**src/rtl/spi_ctrl_tx_pkg.sv**
```systemverilog
// Shared definitions for the SPI controller transmitter: FSM state encoding,
// default frame parameters, the serial pin bundle and a counter-width helper.
package spi_ctrl_tx_pkg;

    localparam int unsigned SPI_DATA_W  = 8;
    localparam int unsigned SPI_CLK_DIV = 4;

    typedef enum logic [2:0] {
        ST_IDLE  = 3'd0,
        ST_SETUP = 3'd1,
        ST_HIGH  = 3'd2,
        ST_LOW   = 3'd3,
        ST_HOLD  = 3'd4,
        ST_GAP   = 3'd5
    } spi_state_e;

    typedef struct packed {
        logic sclk;
        logic mosi;
        logic cs;
    } spi_pins_t;

    // Width of a counter covering 0..n-1, never narrower than one bit
    function automatic int unsigned cnt_w(input int unsigned n);
        return (n > 1) ? $clog2(n) : 1;
    endfunction

endpackage

```
**src/rtl/spi_ctrl_tx_if.sv**
```systemverilog
// Host-side request/status handshake of the SPI controller transmitter.
interface spi_ctrl_tx_if
    import spi_ctrl_tx_pkg::*;
#(
    parameter int unsigned DATA_W = SPI_DATA_W
) ();

    logic              tx_start;
    logic [DATA_W-1:0] tx_data;
    logic              busy;
    logic              done;

    modport master (output tx_start, output tx_data, input busy, input done);
    modport slave  (input tx_start, input tx_data, output busy, output done);

endinterface

```
**src/rtl/spi_ctrl_tx_clk_div.sv**
```systemverilog
// Phase timer: counts CLK_DIV clk cycles and flags the last cycle of a phase.
module spi_ctrl_tx_clk_div
    import spi_ctrl_tx_pkg::*;
#(
    parameter int unsigned CLK_DIV = SPI_CLK_DIV
) (
    input  logic clk,
    input  logic rst_n,
    input  logic clear,
    output logic phase_end_c
);

    localparam int unsigned    CNT_W = cnt_w(CLK_DIV);
    localparam logic [CNT_W-1:0] LAST = CNT_W'(CLK_DIV - 1);

    logic [CNT_W-1:0] cnt_q;

    assign phase_end_c = (cnt_q == LAST);

    // Wrapping at phase end restarts the count for the next state
    always_ff @(posedge clk or negedge rst_n) begin
        if (!rst_n) begin
            cnt_q <= '0;
        end else if (clear || phase_end_c) begin
            cnt_q <= '0;
        end else begin
            cnt_q <= cnt_q + CNT_W'(1);
        end
    end

endmodule

```
**src/rtl/spi_ctrl_tx.sv**
```systemverilog
// SPI mode-0 controller transmitter, MSB first: one DATA_W-bit word per
// accepted request, with sclk/cs generated from clk via a phase timer.
module spi_ctrl_tx
    import spi_ctrl_tx_pkg::*;
#(
    parameter int unsigned DATA_W  = SPI_DATA_W,
    parameter int unsigned CLK_DIV = SPI_CLK_DIV
) (
    input  logic          clk,
    input  logic          rst_n,
    spi_ctrl_tx_if.slave  host,
    output logic          sclk,
    output logic          mosi,
    output logic          cs
);

    localparam int unsigned      BIT_W    = cnt_w(DATA_W);
    localparam logic [BIT_W-1:0] LAST_BIT = BIT_W'(DATA_W - 1);
    localparam spi_pins_t        PINS_IDLE = '{sclk: 1'b0, mosi: 1'b0, cs: 1'b1};

    spi_state_e        state_q, state_d;
    logic [DATA_W-1:0] shreg_q, shreg_d;
    logic [BIT_W-1:0]  bit_cnt_q, bit_cnt_d;
    spi_pins_t         pins_q, pins_d;
    logic              busy_q, busy_d;
    logic              done_q, done_d;
    logic              phase_end_c;

    spi_ctrl_tx_clk_div #(
        .CLK_DIV (CLK_DIV)
    ) u_clk_div (
        .clk         (clk),
        .rst_n       (rst_n),
        .clear       (state_q == ST_IDLE),
        .phase_end_c (phase_end_c)
    );

    always_ff @(posedge clk or negedge rst_n) begin
        if (!rst_n) begin
            state_q   <= ST_IDLE;
            shreg_q   <= '0;
            bit_cnt_q <= '0;
            pins_q    <= PINS_IDLE;
            busy_q    <= 1'b0;
            done_q    <= 1'b0;
        end else begin
            state_q   <= state_d;
            shreg_q   <= shreg_d;
            bit_cnt_q <= bit_cnt_d;
            pins_q    <= pins_d;
            busy_q    <= busy_d;
            done_q    <= done_d;
        end
    end

    always_comb begin
        state_d   = state_q;
        shreg_d   = shreg_q;
        bit_cnt_d = bit_cnt_q;
        pins_d    = pins_q;
        busy_d    = busy_q;
        done_d    = 1'b0;

        unique case (state_q)
            ST_IDLE: begin
                if (host.tx_start) begin
                    shreg_d     = host.tx_data;
                    pins_d.mosi = host.tx_data[DATA_W-1];
                    pins_d.cs   = 1'b0;
                    busy_d      = 1'b1;
                    bit_cnt_d   = '0;
                    state_d     = ST_SETUP;
                end
            end
            ST_SETUP: begin
                if (phase_end_c) begin
                    pins_d.sclk = 1'b1;
                    state_d     = ST_HIGH;
                end
            end
            ST_HIGH: begin
                if (phase_end_c) begin
                    pins_d.sclk = 1'b0;
                    if (bit_cnt_q == LAST_BIT) begin
                        state_d = ST_HOLD;
                    end else begin
                        // Rotate rather than shift; bits past the frame are never sent
                        shreg_d     = {shreg_q[DATA_W-2:0], shreg_q[DATA_W-1]};
                        pins_d.mosi = shreg_q[DATA_W-2];
                        bit_cnt_d   = bit_cnt_q + BIT_W'(1);
                        state_d     = ST_LOW;
                    end
                end
            end
            ST_LOW: begin
                if (phase_end_c) begin
                    pins_d.sclk = 1'b1;
                    state_d     = ST_HIGH;
                end
            end
            ST_HOLD: begin
                if (phase_end_c) begin
                    pins_d.cs   = 1'b1;
                    pins_d.mosi = 1'b0;
                    done_d      = 1'b1;
                    state_d     = ST_GAP;
                end
            end
            ST_GAP: begin
                if (phase_end_c) begin
                    busy_d  = 1'b0;
                    state_d = ST_IDLE;
                end
            end
            default: begin
                state_d = ST_IDLE;
            end
        endcase
    end

    assign sclk      = pins_q.sclk;
    assign mosi      = pins_q.mosi;
    assign cs        = pins_q.cs;
    assign host.busy = busy_q;
    assign host.done = done_q;

endmodule

```
**src/flat_wrapper.sv**
```systemverilog
// flat-port wrapper written by rule: the top's interface ports become plain ports
module spi_ctrl_tx_flat import spi_ctrl_tx_pkg::*;
#(
    parameter int unsigned DATA_W  = SPI_DATA_W,
    parameter int unsigned CLK_DIV = SPI_CLK_DIV
)
  (clk, rst_n, sclk, mosi, cs, host_tx_start, host_tx_data, host_busy, host_done);
  spi_ctrl_tx_if #(.DATA_W(DATA_W)) host_i ();
  input  logic clk;
  input  logic rst_n;
  output logic sclk;
  output logic mosi;
  output logic cs;
  input wire logic [$bits(host_i.tx_start)-1:0] host_tx_start;
  input wire logic [$bits(host_i.tx_data)-1:0] host_tx_data;
  output wire logic [$bits(host_i.busy)-1:0] host_busy;
  output wire logic [$bits(host_i.done)-1:0] host_done;
  assign host_i.tx_start = host_tx_start;
  assign host_i.tx_data = host_tx_data;
  assign host_busy = host_i.busy;
  assign host_done = host_i.done;
  spi_ctrl_tx #(.DATA_W(DATA_W), .CLK_DIV(CLK_DIV)) u_core (.clk(clk), .rst_n(rst_n), .host(host_i), .sclk(sclk), .mosi(mosi), .cs(cs));
endmodule
```
**config.mk**
```make
export PLATFORM = ihp-sg13g2
export DESIGN_NAME = spi_ctrl_tx_flat
export DESIGN_NICKNAME = d
export VERILOG_FILES = /design/src/rtl/spi_ctrl_tx_pkg.sv /design/src/rtl/spi_ctrl_tx_if.sv /design/src/rtl/spi_ctrl_tx_clk_div.sv /design/src/rtl/spi_ctrl_tx.sv /design/src/flat_wrapper.sv
export SDC_FILE = /design/constraint.sdc
export NUM_CORES = 1
export LEC_CHECK = 0
export ABC_AREA = 1
export BUFFER_PORTS_ARGS = -buffer_cell sg13g2_buf_2
export CAP_MARGIN = 40
export CORE_MARGIN = 20
export CORE_UTILIZATION = 45
export CTS_CLUSTER_SIZE = 6
export DETAILED_ROUTE_END_ITERATION = 10
export PLACE_DENSITY = 0.63
export SYNTH_ARGS = -nofsm -noshare
export SYNTH_HDL_FRONTEND = slang
export SYNTH_SLANG_ARGS = --single-unit
```
**constraint.sdc**
```tcl
create_clock -name clk -period 1.2 [get_ports clk]
set_input_delay 0.06 -clock clk [delete_from_list [all_inputs] [get_ports clk]]
set_output_delay 0.06 -clock clk [all_outputs]
set_load 0.01 [all_outputs]
```
==> qor.txt, run 1 <==
==================================================================================
Detailed Route WL                                                          3050 um
Maximum number of pins on one net before global-route repair                     9
Post-layout min period                                                     1.05 ns
# nets final                                                                   164
Metal2 wire length                                                         1490 um
Reg area                                                                  1030 um2
Sequential cell fraction of total power                                      58.9%
Routability cong.                                                            0.503
Sort of element at the start of the critical path                         register
Half-perimeter wire length after detailed placement                        2320 um
Critical-path cell with the highest stage delay                       sg13g2_dfrbpq_1
Initial Util                                                                 49.9%
Setup violation total in the final timing report                                 0
Setup CP Type                                                           reg -> reg
Area growth, synth to finish                                                 8.14%
Internal                                                                 0.00175 W
Total global routing overflow                                                    0
Port bufs                                                                       15
Clock-pin slew on the worst setup and hold paths                           0.07 ns
Vias per std cell                                                             5.72
Required time of the critical path                                         1.27 ns
Final clock period utilization by the worst path                             87.5%
Post-route antenna net violation count                                           0
VDD IR-drop max                                                          10,700 uV
Avg Inst Size Synth                                                       15.6 um2
Resize count post-CTS                                                            0
Synth unique cells                                                              18
Status                                                                finished, final reports clean
Count of max-cap constraint violations                                           0
Number of fillers in the final layout                                          233
Area of the core                                                          3980 um2
Switching part of the total power                                            28.6%
Max frequency                                                            0.953 GHz
Number of antenna violations at the first check in global routing                0
Area of the multi-input gates                                              767 um2
Post-synthesis instance area                                              1980 um2
Clock Tree Buf Depth                                                             2
P_leak                                                                      124 nW
Amount of wire on Metal4 after detailed routing                              55 um
P per Cell Area                                                        1140 nW/um2
Number of hold violations in the final report                                    0
Number of ports placed on the die boundary                                      16
Sum of negative setup slack                                                   0 ns
Number of warnings reported in the yosys synthesis log                           1
DR iter-0 viols                                                                 72
Well-Tap Cells                                                                   0
Critical path arrival                                                      1.12 ns
Count of TritonRoute iterations in the first routing pass                        4
Number of setup buffers added after CTS                                          0
GRT Resource Usage Total                                                     4.19%
DRC violation count after routing                                                0
Overall die width                                                           106 um
Die height                                                                  106 um
Total of flip-flops plus latches after synthesis                                21
Layout Skew                                                             0.00805 ns
Combined buffer and inverter count along the critical path                       3
Stage delay of the slowest cell on the critical path                       0.27 ns
First-pass GRT wire length                                                 5030 um
Power share of the combinational group                                       31.2%
Total power draw                                                         0.00245 W
Crit path cell chain                                                  inv_4 > nor3_2 > nand2_2 > nand3b_1 > buf_8 > buf_2 > nand2_1 > o21ai_1
Clock insertion delay at the later pin of the skew report                  0.20 ns
Number of vias in the routed layout                                            881
Switching component of the power                                        0.000700 W
Pins over their slew limit                                                       0
Via count of the first global-routing pass                                     864
Synthesized Nets                                                               138
Category of the worst setup path capture point                            register
Number of diodes                                                                 0
Unrepaired setup endpoints after global routing                                 no
Mean routed wirelength per cell                                            19.8 um
Clock tree from TritonCTS                                                     done
Number of levels in the clock H-tree                                             2
Site Rows                                                                       16
Measured slew at the worst slew-check pin                                 0.215 ns
Die Area                                                                11,300 um2
Root Driver                                                           sg13g2_buf_2
Crit-path leading delay family                                        simple AND/OR/NAND/NOR gates
Post-Synthesis Cells                                                           127
Share of final-layout standard cells stronger than drive strength 1          20.8%
Clock share of power                                                          9.9%
Clock tree sinks                                                                21
Sequential cell area fraction in the yosys report                            51.9%
Wire length on Metal3                                                      1500 um
Biggest fanout along the worst timing path                                       8
Kind of path behind the tightest hold check                              in -> reg
Cts bufs inserted                                                                5
Hold buffer count at CTS                                                         0
Worst max-slew margin expressed relative to the limit                        91.4%
Number of max-fanout violations in the final report                              0
==================================================================================
==> registers in the layout (all words and copies together), names as in the netlist <==
register / count
u_core.shreg_q: 8
u_core.bit_cnt_q: 3
u_core.cs: 1
u_core.state_q: 3
u_core.host.busy: 1
u_core.u_clk_div.cnt_q: 2
u_core.sclk: 1
u_core.mosi: 1
u_core.host.done: 1
==> power groups by stage <==
stage | clock network (W) | registers, W | logic, W
6_report | 0.000243 | 0.00144 | 0.000765
5_1_grt | 0.000282 | 0.00146 | 0.000878
4_1_cts | 0.000251 | 0.00144 | 0.000762
3_5_place_dp | 0 | 0.00146 | 0.000749
3_3_place_gp | 0 | 0.00146 | 0.000738
2_1_floorplan | 0 | 0.00144 | 0.000674
==> cells in the final DEF (no fill, tap or decap) <==
master / count
sg13g2_a21oi_1: 2
sg13g2_a22oi_1: 1
sg13g2_buf_1: 4
sg13g2_buf_2: 23
sg13g2_buf_8: 1
sg13g2_dfrbpq_1: 21
sg13g2_inv_1: 14
sg13g2_inv_4: 1
sg13g2_nand2_1: 32
sg13g2_nand2_2: 6
sg13g2_nand2b_1: 7
sg13g2_nand3_1: 6
sg13g2_nand3b_1: 1
sg13g2_nor2_1: 8
sg13g2_nor2b_1: 1
sg13g2_nor3_1: 2
sg13g2_nor3_2: 1
sg13g2_o21ai_1: 22
sg13g2_or2_1: 1
==> worst min-delay path: stages <==
cell            delay, ns
sg13g2_buf_2         0.07
sg13g2_nand2_1       0.05
sg13g2_o21ai_1       0.05
==> path summary, 6_finish.rpt <==
kind	from	to	slack [ns]	cells past startpoint
setup / recovery	u_core.state_q[1]	u_core.shreg_q[3]	0.15	8
hold / removal	host_tx_start	u_core.cs	0.06	3
setup reg to reg	u_core.state_q[1]	u_core.shreg_q[3]	0.15	8
hold reg to reg	u_core.mosi	u_core.mosi	0.29	2
max in group asynchronous	rst_n	u_core.shreg_q[7]	0.80	2
min in group asynchronous	rst_n	u_core.sclk	0.11	1
==> per-layer routing <==
metal | track usage, % | share of wire (%)
Metal2 | 9.84 | 49
Metal3 | 7.24 | 49
Metal4 | 0 | 1.8
Metal5 | 0 | 0
==> through the flow <==
stage	utilization, %	area (um2)	setup slack [ns]	hold slack, ns	cells
after global routing	53.9	2140	0.0144	0.0580	154
after global placement	52.3	2080	0.128	0.268	146
after detailed placement	52.3	2080	0.0828	0.269	146
after floorplan	-	1980	0.294	0.157	127
after CTS	53.8	2140	0.0678	0.0553	154
final	53.9	2140	0.150	0.0591	154
==> kinds of logic (layout without fill, tap and decap cells) <==
group / count (synthesis) / count (layout) / share of synthesized area [%]
compound gates: 25 / 25 / 11.5
flops: 21 / 21 / 51.9
buf+inv: 16 / 43 / 9.42
simple gates: 65 / 65 / 27.2
==> final cells by class <==
| class | instances | area share, % |
|---|---|---|
| sequential | 21 | 48.0 |
| timing repair buffer | 23 | 10.1 |
| clock inverter | 3 | 0.761 |
| inverter | 12 | 3.30 |
| multi-input combinational | 90 | 35.8 |
| clock buffer | 5 | 2.12 |
==> cells in the mapped netlist <==
master	number	share of area (%)
sg13g2_buf_8	3	3.6
sg13g2_a21oi_1	2	0.91
sg13g2_buf_16	1	2.3
sg13g2_nand2_1	32	12
sg13g2_nand2_2	6	3.3
sg13g2_dfrbpq_1	21	52
sg13g2_nor3_1	2	0.91
sg13g2_a22oi_1	1	0.55
sg13g2_nor2b_1	1	0.46
sg13g2_nand3b_1	1	0.64
sg13g2_inv_4	1	0.55
sg13g2_nand3_1	6	2.7
sg13g2_nand2b_1	7	3.2
sg13g2_nor2_1	8	2.9
sg13g2_inv_1	11	3.0
sg13g2_o21ai_1	22	10
sg13g2_or2_1	1	0.46
sg13g2_nor3_2	1	0.82
No activity file was read; power rests on OpenSTA's default activity.
==> run 2, diff against run 1 <==
PLACE_DENSITY = default   (was 0.63)
PLACE_DENSITY_LB_ADDON = 0.05   (was default)
==> run 2 against run 1 <==
Effect of this change:
- combinational power shrank 6.7%
- largest cell class unchanged
- sequential share of layout area increased by 0.29 points
- register-to-register slack got worse by 0.03 ns
- sequential power about the same
- largest power group unchanged
- global-route usage decreased by 0.094 points
- worst setup slack lost 0.031 ns
- total power decreased by 1.8%
==> qor.txt, run 2 (synthesized netlist as in run 1, its figures left out) <==
==================================================================================
Amount of wire on Metal4 after detailed routing                              12 um   -78%
VDD IR-drop max                                                          10,400 uV   -2.8%
Unrepaired setup endpoints after global routing                                 no
DRC violation count after routing                                                0   unchanged
Number of diodes                                                                 0   unchanged
Most common cell after layout, fill and taps aside                    sg13g2_nand2_1
Source of the worst hold timing path                                  host_tx_start
Detailed Route WL                                                          2990 um   -1.9%
Clock-pin slew on the worst setup and hold paths                           0.06 ns   about the same
Setup CP Type                                                           reg -> reg
Initial Util                                                                 49.9%   unchanged
Number of ports placed on the die boundary                                      16   unchanged
Total power draw                                                         0.00241 W   -1.8%
Critical-path cell with the highest stage delay                       sg13g2_dfrbpq_2
Length in cells of the worst reg-to-reg path                                     7   -1
Wire length on Metal3                                                      1490 um   -0.60%
Hold Path Cell Cnt                                                               3   unchanged
Register with the highest flop count                                  u_core.shreg_q
Pins over their slew limit                                                       0   unchanged
Critical register-to-register path endpoint                           u_core.shreg_q[4]
End of the worst hold path                                               u_core.cs
Overall die width                                                           106 um   unchanged
Routability cong.                                                            0.473   -6.0%
Number of fillers in the final layout                                          229   -1.7%
Sort of element at the start of the critical path                         register
Count of max-cap constraint violations                                           0   unchanged
Combined buffer and inverter count along the critical path                       3   unchanged
Critical path arrival                                                      1.16 ns   +0.04 ns
Worst R2R Setup Slack                                                      0.12 ns   -0.03 ns
DR iter-0 viols                                                                 25   -65%
Setup violation total in the final timing report                                 0   unchanged
Number of max-fanout violations in the final report                              0   unchanged
Layout Skew                                                             0.00295 ns   -0.00510 ns
Highest metal used                                                          Metal4
Crit path cell chain                                                  inv_4 > nor3_2 > buf_2 > buf_1 > nand2b_1 > o21ai_1 > o21ai_1
Via count of the first global-routing pass                                     915   +5.9%
Reg2Reg Launch Point                                                  u_core.state_q[1]
Half-perimeter wire length after detailed placement                        2310 um   -0.45%
Stage delay of the slowest cell on the critical path                       0.24 ns   -0.03 ns
Measured slew at the worst slew-check pin                                 0.228 ns   +0.0134 ns
Sum of negative setup slack                                                   0 ns   unchanged
P_leak                                                                      123 nW   -0.67%
Area of the core                                                          3980 um2   unchanged
Max frequency                                                            0.925 GHz   -2.9%
Highest-count cells in the layout ignoring fill and taps              sg13g2_nand2_1, sg13g2_o21ai_1, sg13g2_buf_2, sg13g2_dfrbpq_1, sg13g2_inv_1
Worst max-slew margin expressed relative to the limit                        90.9%   -0.53 points
Die Area                                                                11,300 um2   unchanged
GRT Resource Usage Total                                                     4.10%   -0.094 points
Clock tree from TritonCTS                                                     done
Flip-flop count of the largest register, all copies and words added              8   unchanged
Total global routing overflow                                                    0   unchanged
Cell repeated most along the worst path                               sg13g2_o21ai_1
Biggest fanout along the worst timing path                                       8   unchanged
Site Rows                                                                       16   unchanged
Clock insertion delay at the later pin of the skew report                  0.19 ns   about the same
First-pass GRT wire length                                                 4950 um   -1.7%
# nets final                                                                   165   +0.61%
Required time of the critical path                                         1.28 ns   about the same
Area growth, synth to finish                                                 7.69%
Number of antenna violations at the first check in global routing                0   unchanged
Cts bufs inserted                                                                5   unchanged
Metal2 wire length                                                         1490 um   -0.33%
Category of the worst setup path capture point                            register
Well-Tap Cells                                                                   0   unchanged
Kind of path behind the tightest hold check                              in -> reg
Die height                                                                  106 um   unchanged
Post-route antenna net violation count                                           0   unchanged
Mean routed wirelength per cell                                            19.3 um   -2.5%
Vias per std cell                                                             5.46   -4.5%
Number of hold violations in the final report                                    0   unchanged
Number of vias in the routed layout                                            847   -3.9%
Share of final-layout standard cells stronger than drive strength 1          20.0%   -0.78 points
Number of setup buffers added after CTS                                          0   unchanged
Clock tree sinks                                                                21   unchanged
Maximum number of pins on one net before global-route repair                     9   unchanged
Status                                                                finished, final reports clean
Clock Tree Buf Depth                                                             2   unchanged
Count of TritonRoute iterations in the first routing pass                        4   unchanged
Number of levels in the clock H-tree                                             2   unchanged
Post-layout min period                                                     1.08 ns   +0.0314 ns
Port bufs                                                                       15   unchanged
Root Driver                                                           sg13g2_buf_2
Registers with the highest flip-flop counts                           u_core.shreg_q: 8 flops, u_core.bit_cnt_q: 3 flops, u_core.state_q: 3 flops
P per Cell Area                                                        1130 nW/um2   -1.4%
Crit-path leading delay family                                        buffers and inverters
Final clock period utilization by the worst path                             90.1%   +2.6 points
==================================================================================
-- run 2: worst max path at each step --
stage                            startpoint                 to  slack, ns  depth (start not counted)
after global placement    u_core.state_q[1]  u_core.shreg_q[2]       0.13                          7
after floorplan           u_core.state_q[1]  u_core.shreg_q[5]       0.29                          8
after global routing      u_core.state_q[1]  u_core.shreg_q[4]       0.02                          7
after CTS                 u_core.state_q[1]  u_core.shreg_q[4]       0.06                          7
final                     u_core.state_q[1]  u_core.shreg_q[4]       0.12                          7
after detailed placement  u_core.state_q[1]  u_core.shreg_q[1]       0.09                          7
-- run 2: routing by layer --
| layer | vias to the layer above | track usage, % |
|---|---|---|
| Metal1 | 475 | - |
| Metal2 | 368 | 9.45 |
| Metal3 | 4 | 7.21 |
| Metal4 | 0 | 0 |
| Metal5 | - | 0 |
-- run 2: metrics by stage --
stage	cell area (um2)	hold slack, ns	util (%)	setup slack, ns	instances
global placement	2070	0.270	52.1	0.134	147
finish	2140	0.0635	53.7	0.119	155
global route	2140	0.0494	53.7	0.0159	155
detailed placement	2070	0.265	52.1	0.0932	147
floorplan	1980	0.157	-	0.294	127
CTS	2130	0.0525	53.6	0.0596	155
-- run 2: area by class of cell --
class / instances / area [um2] / area share [%]
multi-input cells: 90 / 767 / 35.9
inverters: 12 / 70.8 / 3.31
flip-flops and latches: 21 / 1030 / 48.3
repair buffers: 24 / 205 / 9.60
clock buffers: 5 / 45.4 / 2.12
clock inverters: 3 / 16.3 / 0.765
-- run 2: tightest hold or removal path: cells and delay by family --
kind	cells	cell delay (ns)
buffers and inverters	1	0.07
AND/OR/NAND/NOR	1	0.05
AO/OA/AOI/OAI	1	0.04
-- run 2: repair_timing --
| item | in CTS | in global routing |
|---|---|---|
| hold buffers | 0 | 0 |
| endpoints found under the setup margin | 0 | 4 |
| gates resized for setup | 0 | 2 |
-- run 2: power breakdown --
group | switching (W) | internal [W]
Clock | 0.000152 | 0.0000908
Sequential | 0.000114 | 0.00133
Combinational | 0.000415 | 0.000299
==> run 3, diff against run 2 <==
ABC_AREA = default   (was 1)
SYNTH_HIERARCHICAL = 1   (was default)
TNS_END_PERCENT = 20   (was default)
==> run 3 against run 2 <==
Effect of this change:
- synthesized area down 11%
- synthesized cell count shrank 20%
- maximum frequency increased by 2.5%
- via count is 8.7% lower
- clock skew about the same
- critical path depth fell by 2
- utilization is 2.4 points higher
- largest cell class unchanged
- largest power group unchanged
- highest routed layer unchanged
==> qor.txt, run 3 <==
==================================================================================
Status                                                                finished, final reports clean
Resize count post-CTS                                                            0   unchanged
Setup violation total in the final timing report                                 0   unchanged
Initial Util                                                                 50.1%   +0.24 points
Hold buffer count at CTS                                                         0   unchanged
Total global routing overflow                                                    0   unchanged
Biggest fanout along the worst timing path                                       8   unchanged
Crit path cell chain                                                  buf_2 > nand4_1 > nand3_1 > buf_1 > a21o_1
Area growth, synth to finish                                                 11.9%
Number of hold violations in the final report                                    0   unchanged
Metal2 wire length                                                         1390 um   -7.0%
Final standard cell count with taps included and fillers excluded              129   -17%
Sequential cell area fraction in the yosys report                            58.0%   +6.2 points
Measured slew at the worst slew-check pin                                 0.211 ns   -0.0174 ns
Unrepaired setup endpoints after global routing                                 no
Avg Inst Size Synth                                                       17.6 um2   +12%
# nets final                                                                   139   -16%
Wire length on Metal3                                                      1370 um   -7.7%
Crit-path leading delay family                                        buffers and inverters
Setup CP Type                                                           reg -> reg
Clock tree sinks                                                                21   unchanged
GRT Resource Usage Total                                                     4.06%   -0.044 points
Worst setup path end                                                  u_core/shreg_q[7]
Final clock period utilization by the worst path                             87.9%   -2.2 points
Registers with the highest flip-flop counts                           u_core/shreg_q: 8 flops, u_core/bit_cnt_q: 3 flops, u_core/state_q: 3 flops
Source of the critical timing path                                    u_core/state_q[1]
Number of vias in the routed layout                                            773   -8.7%
Fraction of synthesized cell area taken by the top area cell type            58.0%   +6.2 points
Critical-path cell with the highest stage delay                       sg13g2_dfrbpq_1
Clock insertion delay at the later pin of the skew report                  0.19 ns   about the same
Critical path arrival                                                      1.13 ns   -0.03 ns
Most common cell in the synthesized netlist                           sg13g2_dfrbpq_1
DRC violation count after routing                                                0   unchanged
Worst R2R Setup Slack                                                      0.15 ns   +0.03 ns
Post-synthesis instance area                                              1770 um2   -11%
Number of max-fanout violations in the final report                              0   unchanged
Detailed Route WL                                                          2780 um   -7.0%
Flip-flop count of the largest register, all copies and words added              8   unchanged
Count of max-cap constraint violations                                           0   unchanged
Sort of element at the start of the critical path                         register
Highest-count cells in the layout ignoring fill and taps              sg13g2_buf_2, sg13g2_dfrbpq_1, sg13g2_inv_1, sg13g2_o21ai_1, sg13g2_nor2_1
Main area contributors after synthesis                                sg13g2_dfrbpq_1, sg13g2_o21ai_1, sg13g2_a221oi_1
Kind of path behind the tightest hold check                              in -> reg
Worst max-slew margin expressed relative to the limit                        91.6%   +0.70 points
Half-perimeter wire length after detailed placement                        2140 um   -7.6%
Count of TritonRoute iterations in the first routing pass                        4   unchanged
Worst slack, placed                                                       0.183 ns   +0.0896 ns
Die Area                                                                10,600 um2   -6.7%
Required time of the critical path                                         1.28 ns   about the same
Maximum number of pins on one net before global-route repair                     9   unchanged
Combined buffer and inverter count along the critical path                       2   -1
Area of the core                                                          3540 um2   -11%
Synth Flop Type                                                       sg13g2_dfrbpq_1
Category of the worst setup path capture point                            register
Clock tree from TritonCTS                                                     done
Routability cong.                                                            0.489   +3.4%
Layout Skew                                                             0.00267 ns   -0.000277 ns
Setup slack of the critical path after layout                             0.145 ns   +0.0260 ns
VDD IR-drop max                                                          13,600 uV   +31%
P per Cell Area                                                        1100 nW/um2   -2.0%
Number of levels in the clock H-tree                                             2   unchanged
DR iter-0 viols                                                                 62   +150%
First-pass GRT wire length                                                 4740 um   -4.2%
Number of setup buffers added after CTS                                          0   unchanged
Path length in cells of the critical path                                        5   -2
Critical register-to-register path endpoint                           u_core/shreg_q[7]
Synthesized Nets                                                               112   -19%
Amount of wire on Metal4 after detailed routing                              20 um   +67%
Clock Tree Buf Depth                                                             2   unchanged
Synth unique cells                                                              22   +4
Mean routed wirelength per cell                                            21.6 um   +12%
Number of diodes                                                                 0   unchanged
Reg2Reg Launch Point                                                  u_core/state_q[1]
Site Rows                                                                       15   -1
Die height                                                                  103 um   -3.4%
Clock-pin slew on the worst setup and hold paths                           0.06 ns   about the same
Sum of negative setup slack                                                   0 ns   unchanged
Number of warnings reported in the yosys synthesis log                           5   +4
List of most frequent post-synthesis cells                            sg13g2_dfrbpq_1, sg13g2_inv_1, sg13g2_o21ai_1
Dominant cell type by area after synthesis                            sg13g2_dfrbpq_1
Overall die width                                                           103 um   -3.4%
Number of ports placed on the die boundary                                      16   unchanged
Via count of the first global-routing pass                                     844   -7.8%
Max frequency                                                            0.948 GHz   +2.5%
Post-route antenna net violation count                                           0   unchanged
Port bufs                                                                       15   unchanged
Cts bufs inserted                                                                5   unchanged
Well-Tap Cells                                                                   0   unchanged
Pins over their slew limit                                                       0   unchanged
Post-Synthesis Cells                                                           101   -20%
Length in cells of the worst reg-to-reg path                                     5   -2
Number of antenna violations at the first check in global routing                0   unchanged
P_leak                                                                      104 nW   -15%
Root Driver                                                           sg13g2_buf_2
Register with the highest flop count                                  u_core/shreg_q
Post-layout min period                                                     1.05 ns   -0.0260 ns
Share of final-layout standard cells stronger than drive strength 1          17.8%   -2.2 points
Total of flip-flops plus latches after synthesis                                21   unchanged
Number of cells after detailed placement                                       121   -18%
Vias per std cell                                                             5.99   +9.7%
Stage delay of the slowest cell on the critical path                       0.25 ns   about the same
==================================================================================
## run 3: cell count changes in the layout (fill, tap and decap cells not counted), sizes merged, moves of 2 or more
| cell | delta |
|---|---|
| xnor2 | +2 |
| and2 | +4 |
| nand3 | -2 |
| a221oi | +7 |
| nor2b | +2 |
| nand2 | -29 |
| nor3 | -2 |
| nor2 | +3 |
| a21o | +2 |
| o21ai | -9 |
| nand2b | -7 |
## run 3: layout make-up
type,count,area (um2)
Inverter,13,70.8
Fill cell,205,1550
Clock buffer,5,45.4
Clock inverter,3,16.3
Timing Repair Buffer,23,196
Sequential cell,21,1030
Multi-Input combinational cell,64,626
## run 3: through the flow
stage / total power (W) / util, % / hold WS (ns) / cell area (um2)
final: 0.00219 / 56.1 / 0.0425 / 1980
after global routing: 0.00233 / 56.1 / 0.0269 / 1980
after CTS: 0.00221 / 56.1 / 0.0349 / 1980
after detailed placement: 0.00197 / 54.3 / 0.247 / 1920
after global placement: 0.00196 / 54.3 / 0.246 / 1920
after floorplan: 0.00181 / - / 0.157 / 1770
## run 3: worst min-delay path by stage
stage | start | end | cells past startpoint | slack (ns)
3_3_place_gp | host_tx_data[2] | u_core/shreg_q[2] | 3 | 0.25
6_report | host_tx_data[1] | u_core/shreg_q[1] | 3 | 0.04
5_1_grt | host_tx_data[1] | u_core/shreg_q[1] | 3 | 0.03
4_1_cts | host_tx_data[1] | u_core/shreg_q[1] | 3 | 0.03
2_1_floorplan | rst_n | u_core/bit_cnt_q[0] | 0 | 0.16
3_5_place_dp | host_tx_data[1] | u_core/shreg_q[1] | 3 | 0.25
## run 3: logic make-up (layout without fill, tap and decap cells)
family / after synthesis / in the layout / synth area share (%)
mux: 1 / 1 / 1.02
flops: 21 / 21 / 58.0
simple gates: 34 / 34 / 16.1
buf+inv: 16 / 44 / 6.65
xor+xnor: 2 / 2 / 1.64
compound gates: 27 / 27 / 16.6
## run 3: layer usage
layer / vias up / share of wire [%] / GRT usage [%]
Metal3: 8 / 49 / 7.15
Metal5: - / 0 / 0
Metal2: 348 / 50 / 9.33
Metal4: 0 / 0.72 / 0
Metal1: 417 / - / -
## run 3: worst reg2reg max path, stage delays in order (launching register included)
cell	delay (ns)
sg13g2_dfrbpq_1	0.25
sg13g2_buf_2	0.15
sg13g2_nand4_1	0.12
sg13g2_nand3_1	0.11
sg13g2_buf_1	0.18
sg13g2_a21o_1	0.14
## run 3: power breakdown
group          internal [W]  switching (W)
logic              0.000246       0.000305
clock network     0.0000907       0.000148
registers           0.00130       0.000101
total               0.00164       0.000554
